===== src/rtl/mem_access_ctrl_if.sv =====
// rtl/mem_access_ctrl_if.sv - CPU-side and RAM-side signal bundle for mem_access_ctrl
//
// Ports (signals):
//   req, we, size, sign_ext, addr, wdata   access request from the CPU datapath
//   rdata, done, misalign, busy            access result / status back to the CPU
//   ram_wea, ram_addra, ram_dina            single-port block RAM write/address/data
//   ram_douta                               RAM read data, one cycle after address
// Modports:
//   slave  - the access controller
//   master - the CPU datapath plus the RAM it drives
interface mem_access_ctrl_if #(
   parameter int ADDR_W = 10,
   parameter int DATA_W = 32
);
   logic              req;
   logic              we;
   logic [1:0]        size;
   logic              sign_ext;
   logic [31:0]       addr;
   logic [DATA_W-1:0] wdata;
   logic [DATA_W-1:0] rdata;
   logic              done;
   logic              misalign;
   logic              busy;
   logic              ram_wea;
   logic [ADDR_W-1:0] ram_addra;
   logic [DATA_W-1:0] ram_dina;
   logic [DATA_W-1:0] ram_douta;

   modport slave (
      input  req, we, size, sign_ext, addr, wdata, ram_douta,
      output rdata, done, misalign, busy, ram_wea, ram_addra, ram_dina
   );

   modport master (
      output req, we, size, sign_ext, addr, wdata, ram_douta,
      input  rdata, done, misalign, busy, ram_wea, ram_addra, ram_dina
   );
endinterface


===== src/rtl/mem_access_ctrl.sv =====
// rtl/mem_access_ctrl.sv - byte/half/word access controller in front of a 1-cycle-latency block RAM
//
// Ports:
//   clk  - system clock, shared with the RAM
//   rst  - asynchronous active-high reset; all outputs forced to 0
//   bus  - mem_access_ctrl_if.slave:
//          req/we/size/sign_ext/addr/wdata in, rdata/done/misalign/busy out,
//          ram_wea/ram_addra/ram_dina out, ram_douta in
//
// Sub-word stores are done as read-modify-write. Loads are lane-extracted
// and sign/zero extended into a registered rdata.
module mem_access_ctrl #(
   parameter int ADDR_W = 10,
   parameter int DATA_W = 32
) (
   input  logic                clk,
   input  logic                rst,
   mem_access_ctrl_if.slave    bus
);

   typedef enum logic [2:0] {
      IDLE,
      RD_ISSUE,
      RD_WAIT,
      WR,
      DONE,
      ERR
   } state_t;

   state_t      state;

   // Request fields captured in IDLE; only what later states need is kept.
   logic        a_we;
   logic [1:0]  a_size;
   logic        a_sext;
   logic [1:0]  a_lane;
   logic [15:0] a_wdata;

   logic              misaligned;
   logic [7:0]        lane_b;
   logic [15:0]       lane_h;
   logic [DATA_W-1:0] load_val;
   logic [DATA_W-1:0] merge_val;

   // size 11 behaves as word, so size[1] alone marks a word access.
   assign misaligned = ((bus.size == 2'b01) && bus.addr[0]) ||
                       (bus.size[1] && (bus.addr[1:0] != 2'b00));

   // Lane extraction and extension of the word returned by the RAM.
   always_comb begin
      lane_b   = bus.ram_douta[{a_lane, 3'b000} +: 8];
      lane_h   = bus.ram_douta[{a_lane[1], 4'b0000} +: 16];
      load_val = bus.ram_douta;
      case (a_size)
         2'b00:   load_val = {{24{a_sext & lane_b[7]}}, lane_b};
         2'b01:   load_val = {{16{a_sext & lane_h[15]}}, lane_h};
         default: load_val = bus.ram_douta;
      endcase
   end

   // Merge the store data into the word just read back.
   always_comb begin
      merge_val = bus.ram_douta;
      if (a_size == 2'b00)
         merge_val[{a_lane, 3'b000} +: 8] = a_wdata[7:0];
      else if (a_size == 2'b01)
         merge_val[{a_lane[1], 4'b0000} +: 16] = a_wdata;
   end

   always_ff @(posedge clk or posedge rst) begin
      if (rst) begin
         state         <= IDLE;
         a_we          <= 1'b0;
         a_size        <= 2'b00;
         a_sext        <= 1'b0;
         a_lane        <= 2'b00;
         a_wdata       <= '0;
         bus.rdata     <= '0;
         bus.done      <= 1'b0;
         bus.misalign  <= 1'b0;
         bus.busy      <= 1'b0;
         bus.ram_wea   <= 1'b0;
         bus.ram_addra <= '0;
         bus.ram_dina  <= '0;
      end else begin
         // Pulse outputs default low; ram_addra/ram_dina/rdata hold.
         bus.done     <= 1'b0;
         bus.misalign <= 1'b0;
         bus.ram_wea  <= 1'b0;

         case (state)
            IDLE: begin
               if (bus.req) begin
                  a_we     <= bus.we;
                  a_size   <= bus.size;
                  a_sext   <= bus.sign_ext;
                  a_lane   <= bus.addr[1:0];
                  a_wdata  <= bus.wdata[15:0];
                  bus.busy <= 1'b1;
                  if (misaligned) begin
                     bus.done     <= 1'b1;
                     bus.misalign <= 1'b1;
                     state        <= ERR;
                  end else if (bus.we && bus.size[1]) begin
                     // Full-word store skips the read entirely.
                     bus.ram_addra <= bus.addr[ADDR_W+1:2];
                     bus.ram_dina  <= bus.wdata;
                     bus.ram_wea   <= 1'b1;
                     state         <= WR;
                  end else begin
                     bus.ram_addra <= bus.addr[ADDR_W+1:2];
                     state         <= RD_ISSUE;
                  end
               end
            end

            RD_ISSUE: begin
               // The RAM registers the address at the end of this cycle.
               state <= RD_WAIT;
            end

            RD_WAIT: begin
               if (a_we) begin
                  bus.ram_dina <= merge_val;
                  bus.ram_wea  <= 1'b1;
                  state        <= WR;
               end else begin
                  bus.rdata <= load_val;
                  bus.done  <= 1'b1;
                  state     <= DONE;
               end
            end

            WR: begin
               bus.done <= 1'b1;
               state    <= DONE;
            end

            DONE, ERR: begin
               bus.busy <= 1'b0;
               state    <= IDLE;
            end

            default: begin
               bus.busy <= 1'b0;
               state    <= IDLE;
            end
         endcase
      end
   end

endmodule


===== src/flat_wrapper.sv =====
// flat-port wrapper written by rule: the top's interface ports become plain ports
module mem_access_ctrl_flat 
#(
   parameter int ADDR_W = 10,
   parameter int DATA_W = 32
)
  (clk, rst, bus_req, bus_we, bus_size, bus_sign_ext, bus_addr, bus_wdata, bus_ram_douta, bus_rdata, bus_done, bus_misalign, bus_busy, bus_ram_wea, bus_ram_addra, bus_ram_dina);
  mem_access_ctrl_if #(.ADDR_W(ADDR_W), .DATA_W(DATA_W)) bus_i ();
  input  logic clk;
  input  logic rst;
  input wire logic [$bits(bus_i.req)-1:0] bus_req;
  input wire logic [$bits(bus_i.we)-1:0] bus_we;
  input wire logic [$bits(bus_i.size)-1:0] bus_size;
  input wire logic [$bits(bus_i.sign_ext)-1:0] bus_sign_ext;
  input wire logic [$bits(bus_i.addr)-1:0] bus_addr;
  input wire logic [$bits(bus_i.wdata)-1:0] bus_wdata;
  input wire logic [$bits(bus_i.ram_douta)-1:0] bus_ram_douta;
  output wire logic [$bits(bus_i.rdata)-1:0] bus_rdata;
  output wire logic [$bits(bus_i.done)-1:0] bus_done;
  output wire logic [$bits(bus_i.misalign)-1:0] bus_misalign;
  output wire logic [$bits(bus_i.busy)-1:0] bus_busy;
  output wire logic [$bits(bus_i.ram_wea)-1:0] bus_ram_wea;
  output wire logic [$bits(bus_i.ram_addra)-1:0] bus_ram_addra;
  output wire logic [$bits(bus_i.ram_dina)-1:0] bus_ram_dina;
  assign bus_i.req = bus_req;
  assign bus_i.we = bus_we;
  assign bus_i.size = bus_size;
  assign bus_i.sign_ext = bus_sign_ext;
  assign bus_i.addr = bus_addr;
  assign bus_i.wdata = bus_wdata;
  assign bus_i.ram_douta = bus_ram_douta;
  assign bus_rdata = bus_i.rdata;
  assign bus_done = bus_i.done;
  assign bus_misalign = bus_i.misalign;
  assign bus_busy = bus_i.busy;
  assign bus_ram_wea = bus_i.ram_wea;
  assign bus_ram_addra = bus_i.ram_addra;
  assign bus_ram_dina = bus_i.ram_dina;
  mem_access_ctrl #(.ADDR_W(ADDR_W), .DATA_W(DATA_W)) u_core (.clk(clk), .rst(rst), .bus(bus_i));
endmodule

===== config.mk =====
export PLATFORM = ihp-sg13g2
export DESIGN_NAME = mem_access_ctrl_flat
export DESIGN_NICKNAME = d
export VERILOG_FILES = /design/src/rtl/mem_access_ctrl_if.sv /design/src/rtl/mem_access_ctrl.sv /design/src/flat_wrapper.sv
export SDC_FILE = /design/constraint.sdc
export NUM_CORES = 1
export LEC_CHECK = 0
export BUFFER_PORTS_ARGS = -buffer_cell sg13g2_buf_2
export CORE_MARGIN = 20
export CORE_UTILIZATION = 40
export CTS_CLUSTER_SIZE = 4
export DETAILED_ROUTE_END_ITERATION = 6
export SYNTH_ARGS = -nofsm -noshare
export SYNTH_HDL_FRONTEND = slang
export SYNTH_SLANG_ARGS = --single-unit

===== constraint.sdc =====
create_clock -name clk -period 3.1 [get_ports clk]
set_input_delay 0.62 -clock clk [delete_from_list [all_inputs] [get_ports clk]]
set_output_delay 0.62 -clock clk [all_outputs]
set_load 0.02 [all_outputs]

# Word level (Yosys, flattened, before mapping)

Cells that the tools add are included.

Bits in registers: 103
Bits of input ports: 103
Word-level logic and storage cells: 76
Output and inout bits: 78

Muxes and demuxes: 27
Bitwise operators: 5
Reduce and logical (&&, ||, !) cells: 14
$add $sub $neg: 2
Equal/unequal tests: 9
Shift operators: 6

Operators by type and width:

| operator                | number |
|---|---|
| $mux 32                 | 6 |
| $pmux 32 s2             | 2 |
| $bwmux 32               | 2 |
| $shift 16x7->32 const A | 1 |
| $shift 8x7->32 const A  | 1 |
| $shiftx 16x7->32        | 1 |
| $shiftx 32x6->16        | 1 |
| $shiftx 32x6->8         | 1 |
| $shiftx 8x7->32         | 1 |
| $neg 5->7               | 2 |
| $pmux 3 s4              | 1 |
| $mux 1                  | 9 |
| $mux 3                  | 3 |
| $eq 3x2->1 const B      | 2 |
| $reduce_and 2->1        | 3 |
| $reduce_and 5->1        | 1 |
| $eq 2x1->1 const B      | 2 |
| $ne 2x1->1 const B      | 2 |
| $ne 2x2->1 const B      | 2 |
| $pmux 1 s2              | 2 |
| $reduce_bool 2->1       | 2 |
| $eq 3x1->1 const B      | 1 |
| $logic_and 1x1->1       | 3 |
| $logic_not 3->1         | 1 |
| other kinds (8)         | 11 |

# Depth between registers and ports, before layout

Gate-level depths: netlist (run 1).

Word-level depth: 7
Gate-level depth with buffers: 9
Depth with buffers taken out: 5

# Least setup slack after synthesis (run 1)

OpenSTA, ideal clock, no wires.

Path kind: in2reg
Start: input port bus_req
End: register, netlist name u_core.bus.ram_dina[10]
Path slack: 1.614 ns
Data arrival time: 1.364 ns
Stages: 7
Path buffers: 3
Path through: nand3_1 buf_2 or2_1 o21ai_1 buf_4 buf_8 mux2_1

Word-level cells in the longest chain between the ends: 2

RTL lines:

| element                    | line               | text |
|---|---|---|
| start: declaration         | flat_wrapper.sv:11 | `input wire logic [$bits(bus_i.req)-1:0] bus_req;` |
| $ne 2x2->1 (no line)       | -                  |  |
| $reduce_and 5->1 (no line) | -                  |  |

Every way passes these cells.
A chain may end at the register's enable or synchronous reset.

# Worst setup path in the final report (run 1)

Start: input port bus_size[1]
End: register, netlist name u_core.bus.ram_dina[20]

Word-level cells in the longest chain between the ends: 5
Elaborated cells between the ends (all ways): 8

RTL lines:

| element                        | line                  | text |
|---|---|---|
| start: declaration             | flat_wrapper.sv:13    | `input wire logic [$bits(bus_i.size)-1:0] bus_size;` |
| $eq 2x1->1                     | mem_access_ctrl.sv:46 | `assign misaligned = ((bus.size == 2'b01) && bus.addr[0]) \|\|` |
| $logic_and 1x1->1              | mem_access_ctrl.sv:46 |  |
| $logic_or 1x1->1               | mem_access_ctrl.sv:46 |  |
| $ne 2x2->1 (no line)           | -                     |  |
| $reduce_and 5->1 (no line) (*) | -                     |  |

Every way passes the cells marked *; elsewhere a longest branch is shown, timed or not.

==> results.cfg, run 1 <==
[run_status]
outcome = finished, violations left
violations = fanout limit

[synth]
netlist_area_um2 = 9636
ys_seq_area_share_pct = 52.37
yosysUniqueCellTypes = 29
synthTopCellsByCount = 103 x dfrbpq_1, 88 x mux2_1, 53 x a22oi_1, 39 x nand2_1, 36 x nand3_1
synth.yosys.warnings = 1
ys_ff_latch = 103
yosysMostFrequentCell = dfrbpq_1
synth_area_leaders = dfrbpq_1 52%, mux2_1 17%, a22oi_1 6.0%, nand3_1 3.4%, o21ai_1 3.2%
synth_comb_area_leader = multiplexers
synth_top_area_share_pct = 52.37
synthFlopType = dfrbpq_1
syn_area_per_cell_um2 = 19.35
synth_compound_area_share_pct = 12.35
syn-num-nets = 601
yosysTopAreaCell = dfrbpq_1
synth_xor_area_share_pct = 0
synth_mux_area_share_pct = 16.97
yosys.area_share.simple_pct = 10.68
netlist_instances = 498

[sta]
min_period_ns = 1.850
rsz0062_at_grt = false
max_freq_mhz = 540.5
hold_violations = 0
worst_pin_slew_ns = 0.4870
drv_fanout = 1
maxSlewViolCount = 0
setup_viol = 0
finalSetupTns_ns = 0
finalCritPeriodShare_pct = 59.68
relSlewSlack_pct = 80.58
finClkSkew_ns = 0.01700

[clocking]
cts_max_level = 4
cts-root-buf = buf_8
clkTransAtPathRegs_ns = 0.03
clk_latency_ns = 0.31
cts_setup_buffers = 0
clock_path_buffers = 2
tritoncts = done
ctsResizeCount = 0
cts_sinks = 103
holdBufCountCts = 0
cts_buffers = 17

[global_route]
overflow = 0
grt_pass1_vias = 4612
grt_pass1_wl_mm = 35.01
grt_start_max_net_pins = 17
grt_antenna_before_repair = 0
grt_use_total_pct = 8.305

[floorplanning]
tapCellCount = 0
floorplan.die_area_um2 = 38110
rows = 40
start_util_pct = 41.11
ios = 181
fp.dieH_um = 195.2
core_um2 = 23440
chipWidth_um = 195.2

[layout]
areaGrowthSynthToFinish_pct = 21.62
drive_gt1_share_pct = 26.62
fillers = 1349
diodes = 0
final_cells = 695
nNetsFinal = 791

[placed_design]
place_congestion = 0.6009
placed_cells = 669
dp_hpwl_mm = 19.64
io_buffer_count = 160

[power]
switching_power_uw = 1795
power.share.clock_pct = 19.0
powerDensity_nw_per_um2 = 529.9
p_seq_share_pct = 47.7
peakVddDrop_mv = 5.028
leakagePower_uw = 0.8112
power.internal_uw = 4415
p_sw_share_pct = 28.90
p_comb_share_pct = 33.3

[worst_setup_path]
path_class = in2reg
critPathLaunchType = input pin
worstPathRequired_ns = 3.29
end_kind = flop
r2r_slack_ns = 1.38
r2r-end = u_core.bus.ram_dina[20]$_DFFE_PP0P_
rr_startpoint = u_core.state[2]$_DFFE_PP0P_
crit_arrival_ns = 2.04
worst_r2r_path_depth = 7
crit_path_max_fanout = 8

[detailed_routing]
first_pass_iters = 4
vias_per_cell = 6.381
detail-route-antenna-nets = 0
drc_errors = 0
drt-total-wl_mm = 23.89
avgRoutedWirePerCell_um = 34.37
drt-initial-drc-count = 266
dr_total_vias = 4435

[worst_hold_path]
min_path_type = reg2reg
min_to = u_core.a_wdata[13]$_DFFE_PP0P_
whs_path_depth = 2
hp-start = u_core.a_wdata[13]$_DFFE_PP0P_

[run]
maxCapViolCount = 0
-- flip-flops by register name (all words and copies together), names as in the netlist, 2 cells and up --
register / flops
u_core.state: 3
u_core.a_lane: 2
u_core.bus.rdata: 32
u_core.bus.ram_addra: 10
u_core.bus.ram_dina: 32
u_core.a_wdata: 16
u_core.a_size: 2
-- metal layers --
layer   GRT usage, %  wire, um  up-vias
Metal1             -         -     2231
Metal4             0       724        3
Metal2         19.69     11510     2093
Metal3         14.10     11580      108
Metal5             0        71        -
-- critical path, stage by stage --
cell	delay, ns
buf_2	0.08
o21ai_1	0.09
nor2b_1	0.11
nor3_1	0.04
o21ai_1	0.40
buf_2	0.26
buf_1	0.23
mux2_1	0.21
-- per-stage QoR --
stage	hold WS, ns	total power, uW	instance area [um2]	setup WS [ns]	util (%)
after floorplan	0.2717	4433	9636	0.5004	-
after global placement	0.2820	5004	10920	0.9735	46.59
after detailed placement	0.2857	5053	10920	0.9424	46.59
after CTS	0.2959	6243	11720	1.272	49.99
after global routing	0.3060	6507	11720	1.197	49.99
final	0.2948	6210	11720	1.250	49.99
-- how the worst max path moves through the flow --
stage                     depth (start not counted)                             endpoint         from  slack (ns)
after floorplan                                   1         u_core.a_lane[0]$_DFFE_PP0P_          rst        0.50
after global placement                            8  u_core.bus.ram_dina[19]$_DFFE_PP0P_  bus_size[1]        0.97
after detailed placement                          8   u_core.bus.ram_dina[2]$_DFFE_PP0P_  bus_size[1]        0.94
after CTS                                         8   u_core.bus.ram_dina[2]$_DFFE_PP0P_  bus_size[1]        1.27
after global routing                              8  u_core.bus.ram_dina[20]$_DFFE_PP0P_  bus_size[1]        1.20
final                                             8  u_core.bus.ram_dina[20]$_DFFE_PP0P_  bus_size[1]        1.25
-- power groups by stage --
stage,Combinational [uW],Sequential (uW),Clock [uW]
after floorplan,1280,3160,0
after global placement,2050,2960,0
after detailed placement,2080,2970,0
after CTS,2080,2970,1200
after global routing,2240,3020,1250
final,2070,2960,1180
-- layout by cell type (no fill, tap or decap), drive strengths merged --
cell type,netlist,routed
a21o,9,9
a21oi,18,18
a221oi,2,2
a22oi,53,53
and2,3,3
buf,42,230
dfrbpq,103,103
inv,31,40
mux2,88,88
mux4,1,1
nand2,40,40
nand2b,7,7
nand3,36,36
nand3b,2,2
nand4,1,1
nor2,7,7
nor2b,5,5
nor3,2,2
nor4,2,2
o21ai,34,34
or2,12,12
-- cell type report --
| class | count | area (um2) | area share [%] |
|---|---|---|---|
| Inverter | 31 | 181.4 | 1.548 |
| Sequential cell | 103 | 5046 | 43.06 |
| Timing Repair Buffer | 213 | 1838 | 15.68 |
| Clock buffer | 17 | 749.3 | 6.394 |
| Multi-Input combinational cell | 322 | 3856 | 32.90 |
| Clock inverter | 9 | 48.99 | 0.4180 |
-- cell families after synthesis --
logic type / Yosys count
buf+inv: 73
flops: 103
mux: 89
simple gates: 117
compound gates: 116
(Power assumes the default switching activity.)
==> inputs of run 2 (changes only) <==
--- a/config.mk
+++ b/config.mk
@@ -10,6 +10,7 @@
 export CORE_UTILIZATION = 40
 export CTS_CLUSTER_SIZE = 4
 export DETAILED_ROUTE_END_ITERATION = 6
+export PLACE_DENSITY = 0.68
 export SYNTH_ARGS = -nofsm -noshare
 export SYNTH_HDL_FRONTEND = slang
 export SYNTH_SLANG_ARGS = --single-unit
==> constraint.sdc (replaced) <==
create_clock -name clk -period 1.7 [get_ports clk]
set_input_delay 0.34 -clock clk [delete_from_list [all_inputs] [get_ports clk]]
set_output_delay 0.34 -clock clk [all_outputs]
set_load 0.02 [all_outputs]
==> run 2 against run 1 <==
  * The flow still finishes with violations (fanout limit)
  * Combinational power rose by 86%
  * Die area is the same
  * Critical path depth shrank 2
  * First-iteration DRC count is 3.8% lower
  * Clock power is 81% higher
  * Sequential power up 82%
  * Clock skew is 0.015 ns lower
  * Utilization is 0.64 points higher
  * Cell count up 2.6%
  * Sequential cell count is the same
  * Non-clock buffer count rose by 18
  * Register-to-register slack lost 1.1 ns
  * Critical endpoint is now u_core.bus.ram_dina[31]$_DFFE_PP0P_
  * Highest routed layer unchanged
==> results.cfg, run 2 (synthesized netlist as in run 1, its figures left out) <==
[worst_hold_path]
hp-start = bus_addr[8]
whs_path_depth = 2
min_path_type = in2reg
min_to = u_core.bus.ram_addra[6]$_DFFE_PP0P_

[power]
power.share.clock_pct = 18.8
peakVddDrop_mv = 25.58
leakagePower_uw = 0.8037
p_seq_share_pct = 47.4
power.internal_uw = 8086
p_sw_share_pct = 29.03
powerDensity_nw_per_um2 = 960.0
switching_power_uw = 3308
power_uw = 11400
p_comb_share_pct = 33.8

[sta]
finClkSkew_ns = 0.002500
hold_violations = 0
drv_fanout = 1
max_freq_mhz = 682.3
finalCritPeriodShare_pct = 86.22
rsz0062_at_grt = false
maxSlewViolCount = 0
finalSetupTns_ns = 0
relSlewSlack_pct = 82.09
worst_pin_slew_ns = 0.4491
setup_viol = 0
min_period_ns = 1.466

[floorplanning]
tapCellCount = 0
ios = 181
rows = 40
fp.dieH_um = 195.2
chipWidth_um = 195.2
floorplan.die_area_um2 = 38110
core_um2 = 23440
start_util_pct = 41.11

[clocking]
cts_buffers = 17
clock_path_buffers = 2
clkTransAtPathRegs_ns = 0.03
holdBufCountCts = 0
cts_setup_buffers = 0
cts_max_level = 4
ctsResizeCount = 0
cts-root-buf = buf_8
clk_latency_ns = 0.30
tritoncts = done
cts_sinks = 103

[worst_setup_path]
path_class = reg2reg
critPathMaxStageDelay_ns = 0.40
slowest_stage = nor4_2
rr_startpoint = u_core.a_lane[1]$_DFFE_PP0P_
crit_path_max_fanout = 8
worst_r2r_path_depth = 6
crit_arrival_ns = 1.65
cp_cell_sequence = buf_1 > inv_8 > nor4_2 > a221oi_1 > a22oi_1 > mux2_1
end_kind = flop
critPathLaunchType = flop
r2r_slack_ns = 0.23
worstPathRequired_ns = 1.88
cp_top_family = simple AND/OR/NAND/NOR gates
r2r-end = u_core.bus.ram_dina[31]$_DFFE_PP0P_
worst-path-buf-inv = 2

[placed_design]
io_buffer_count = 160
place_congestion = 0.6082
placed_cells = 687
dp_hpwl_mm = 20.19

[layout]
nNetsFinal = 809
areaGrowthSynthToFinish_pct = 23.18
fillers = 1323
final_cells = 713
reg_top3 = u_core.bus.ram_dina x32, u_core.bus.rdata x32, u_core.a_wdata x16
layout.cells.most_common = buf_2
final_cell_mix = 162 x buf_2, 103 x dfrbpq_1, 88 x mux2_1, 68 x buf_1, 53 x a22oi_1
diodes = 0
drive_gt1_share_pct = 26.37

[detailed_routing]
first_pass_iters = 4
dr_total_vias = 4469
drt-total-wl_mm = 24.41
detail-route-antenna-nets = 0
avgRoutedWirePerCell_um = 34.23
vias_per_cell = 6.268
drc_errors = 0
drt-initial-drc-count = 256

[global_route]
grt_pass1_wl_mm = 36.26
overflow = 0
grt_start_max_net_pins = 17
grt_antenna_before_repair = 0
grt_use_total_pct = 8.558
grt_pass1_vias = 4753

[run_status]
outcome = finished, violations left
violations = fanout limit

[run]
maxCapViolCount = 0
run 2: changes by cell type in the layout (fill, tap and decap cells not counted), sizes merged:
cell and change:
buf +18
run 2: through the flow:
step	worst slack, ns	hold slack (ns)	area (um2)	utilization (%)
6_report	0.2343	0.2351	11870	50.63
5_1_grt	0.1485	0.2149	11870	50.63
4_1_cts	0.2868	0.2165	11870	50.63
3_5_place_dp	0.2188	0.2798	11070	47.23
3_3_place_gp	0.2408	0.2818	11070	47.23
2_1_floorplan	0.2511	0.2717	9638	-
run 2: worst register-to-register path, stage by stage, from the launching register on:
cell      delay [ns]
dfrbpq_1        0.27
buf_1           0.21
inv_8           0.05
nor4_2          0.40
a221oi_1        0.19
a22oi_1         0.12
mux2_1          0.11
run 2: how the worst max path moves through the flow:
stage	cells after the start	start	end	slack, ns
after floorplan	1	rst	u_core.a_lane[0]$_DFFE_PP0P_	0.25
after global placement	8	bus_size[1]	u_core.bus.ram_dina[29]$_DFFE_PP0P_	0.24
after detailed placement	8	bus_size[1]	u_core.bus.ram_dina[28]$_DFFE_PP0P_	0.22
after CTS	6	u_core.a_lane[1]$_DFFE_PP0P_	u_core.bus.ram_dina[31]$_DFFE_PP0P_	0.29
after global routing	5	u_core.a_lane[1]$_DFFE_PP0P_	u_core.bus.ram_dina[28]$_DFFE_PP0P_	0.15
final	6	u_core.a_lane[1]$_DFFE_PP0P_	u_core.bus.ram_dina[31]$_DFFE_PP0P_	0.23
run 2: area by class of cell:
type / instances / area [um2] / share of cell area [%]
Clock buffer: 17 / 749.3 / 6.313
Clock inverter: 9 / 48.99 / 0.4127
Inverter: 31 / 183.3 / 1.544
Multi-Input combinational cell: 322 / 3856 / 32.48
Sequential cell: 103 / 5046 / 42.51
Timing Repair Buffer: 231 / 1987 / 16.74
run 2: power groups by stage:
stage | Sequential (uW) | Combinational [uW] | Clock [uW]
2_1_floorplan | 5740 | 2330 | 0
3_3_place_gp | 5390 | 3770 | 0
4_1_cts | 5410 | 3870 | 2170
3_5_place_dp | 5440 | 3850 | 0
6_report | 5400 | 3850 | 2140
5_1_grt | 5510 | 4170 | 2260
run 2: routing by layer:
metal	vias up	track usage, %	routed length, um
Metal4	2	0.3595	986
Metal3	120	14.25	11480
Metal5	-	0	26
Metal1	2278	-	-
Metal2	2069	20.29	11910
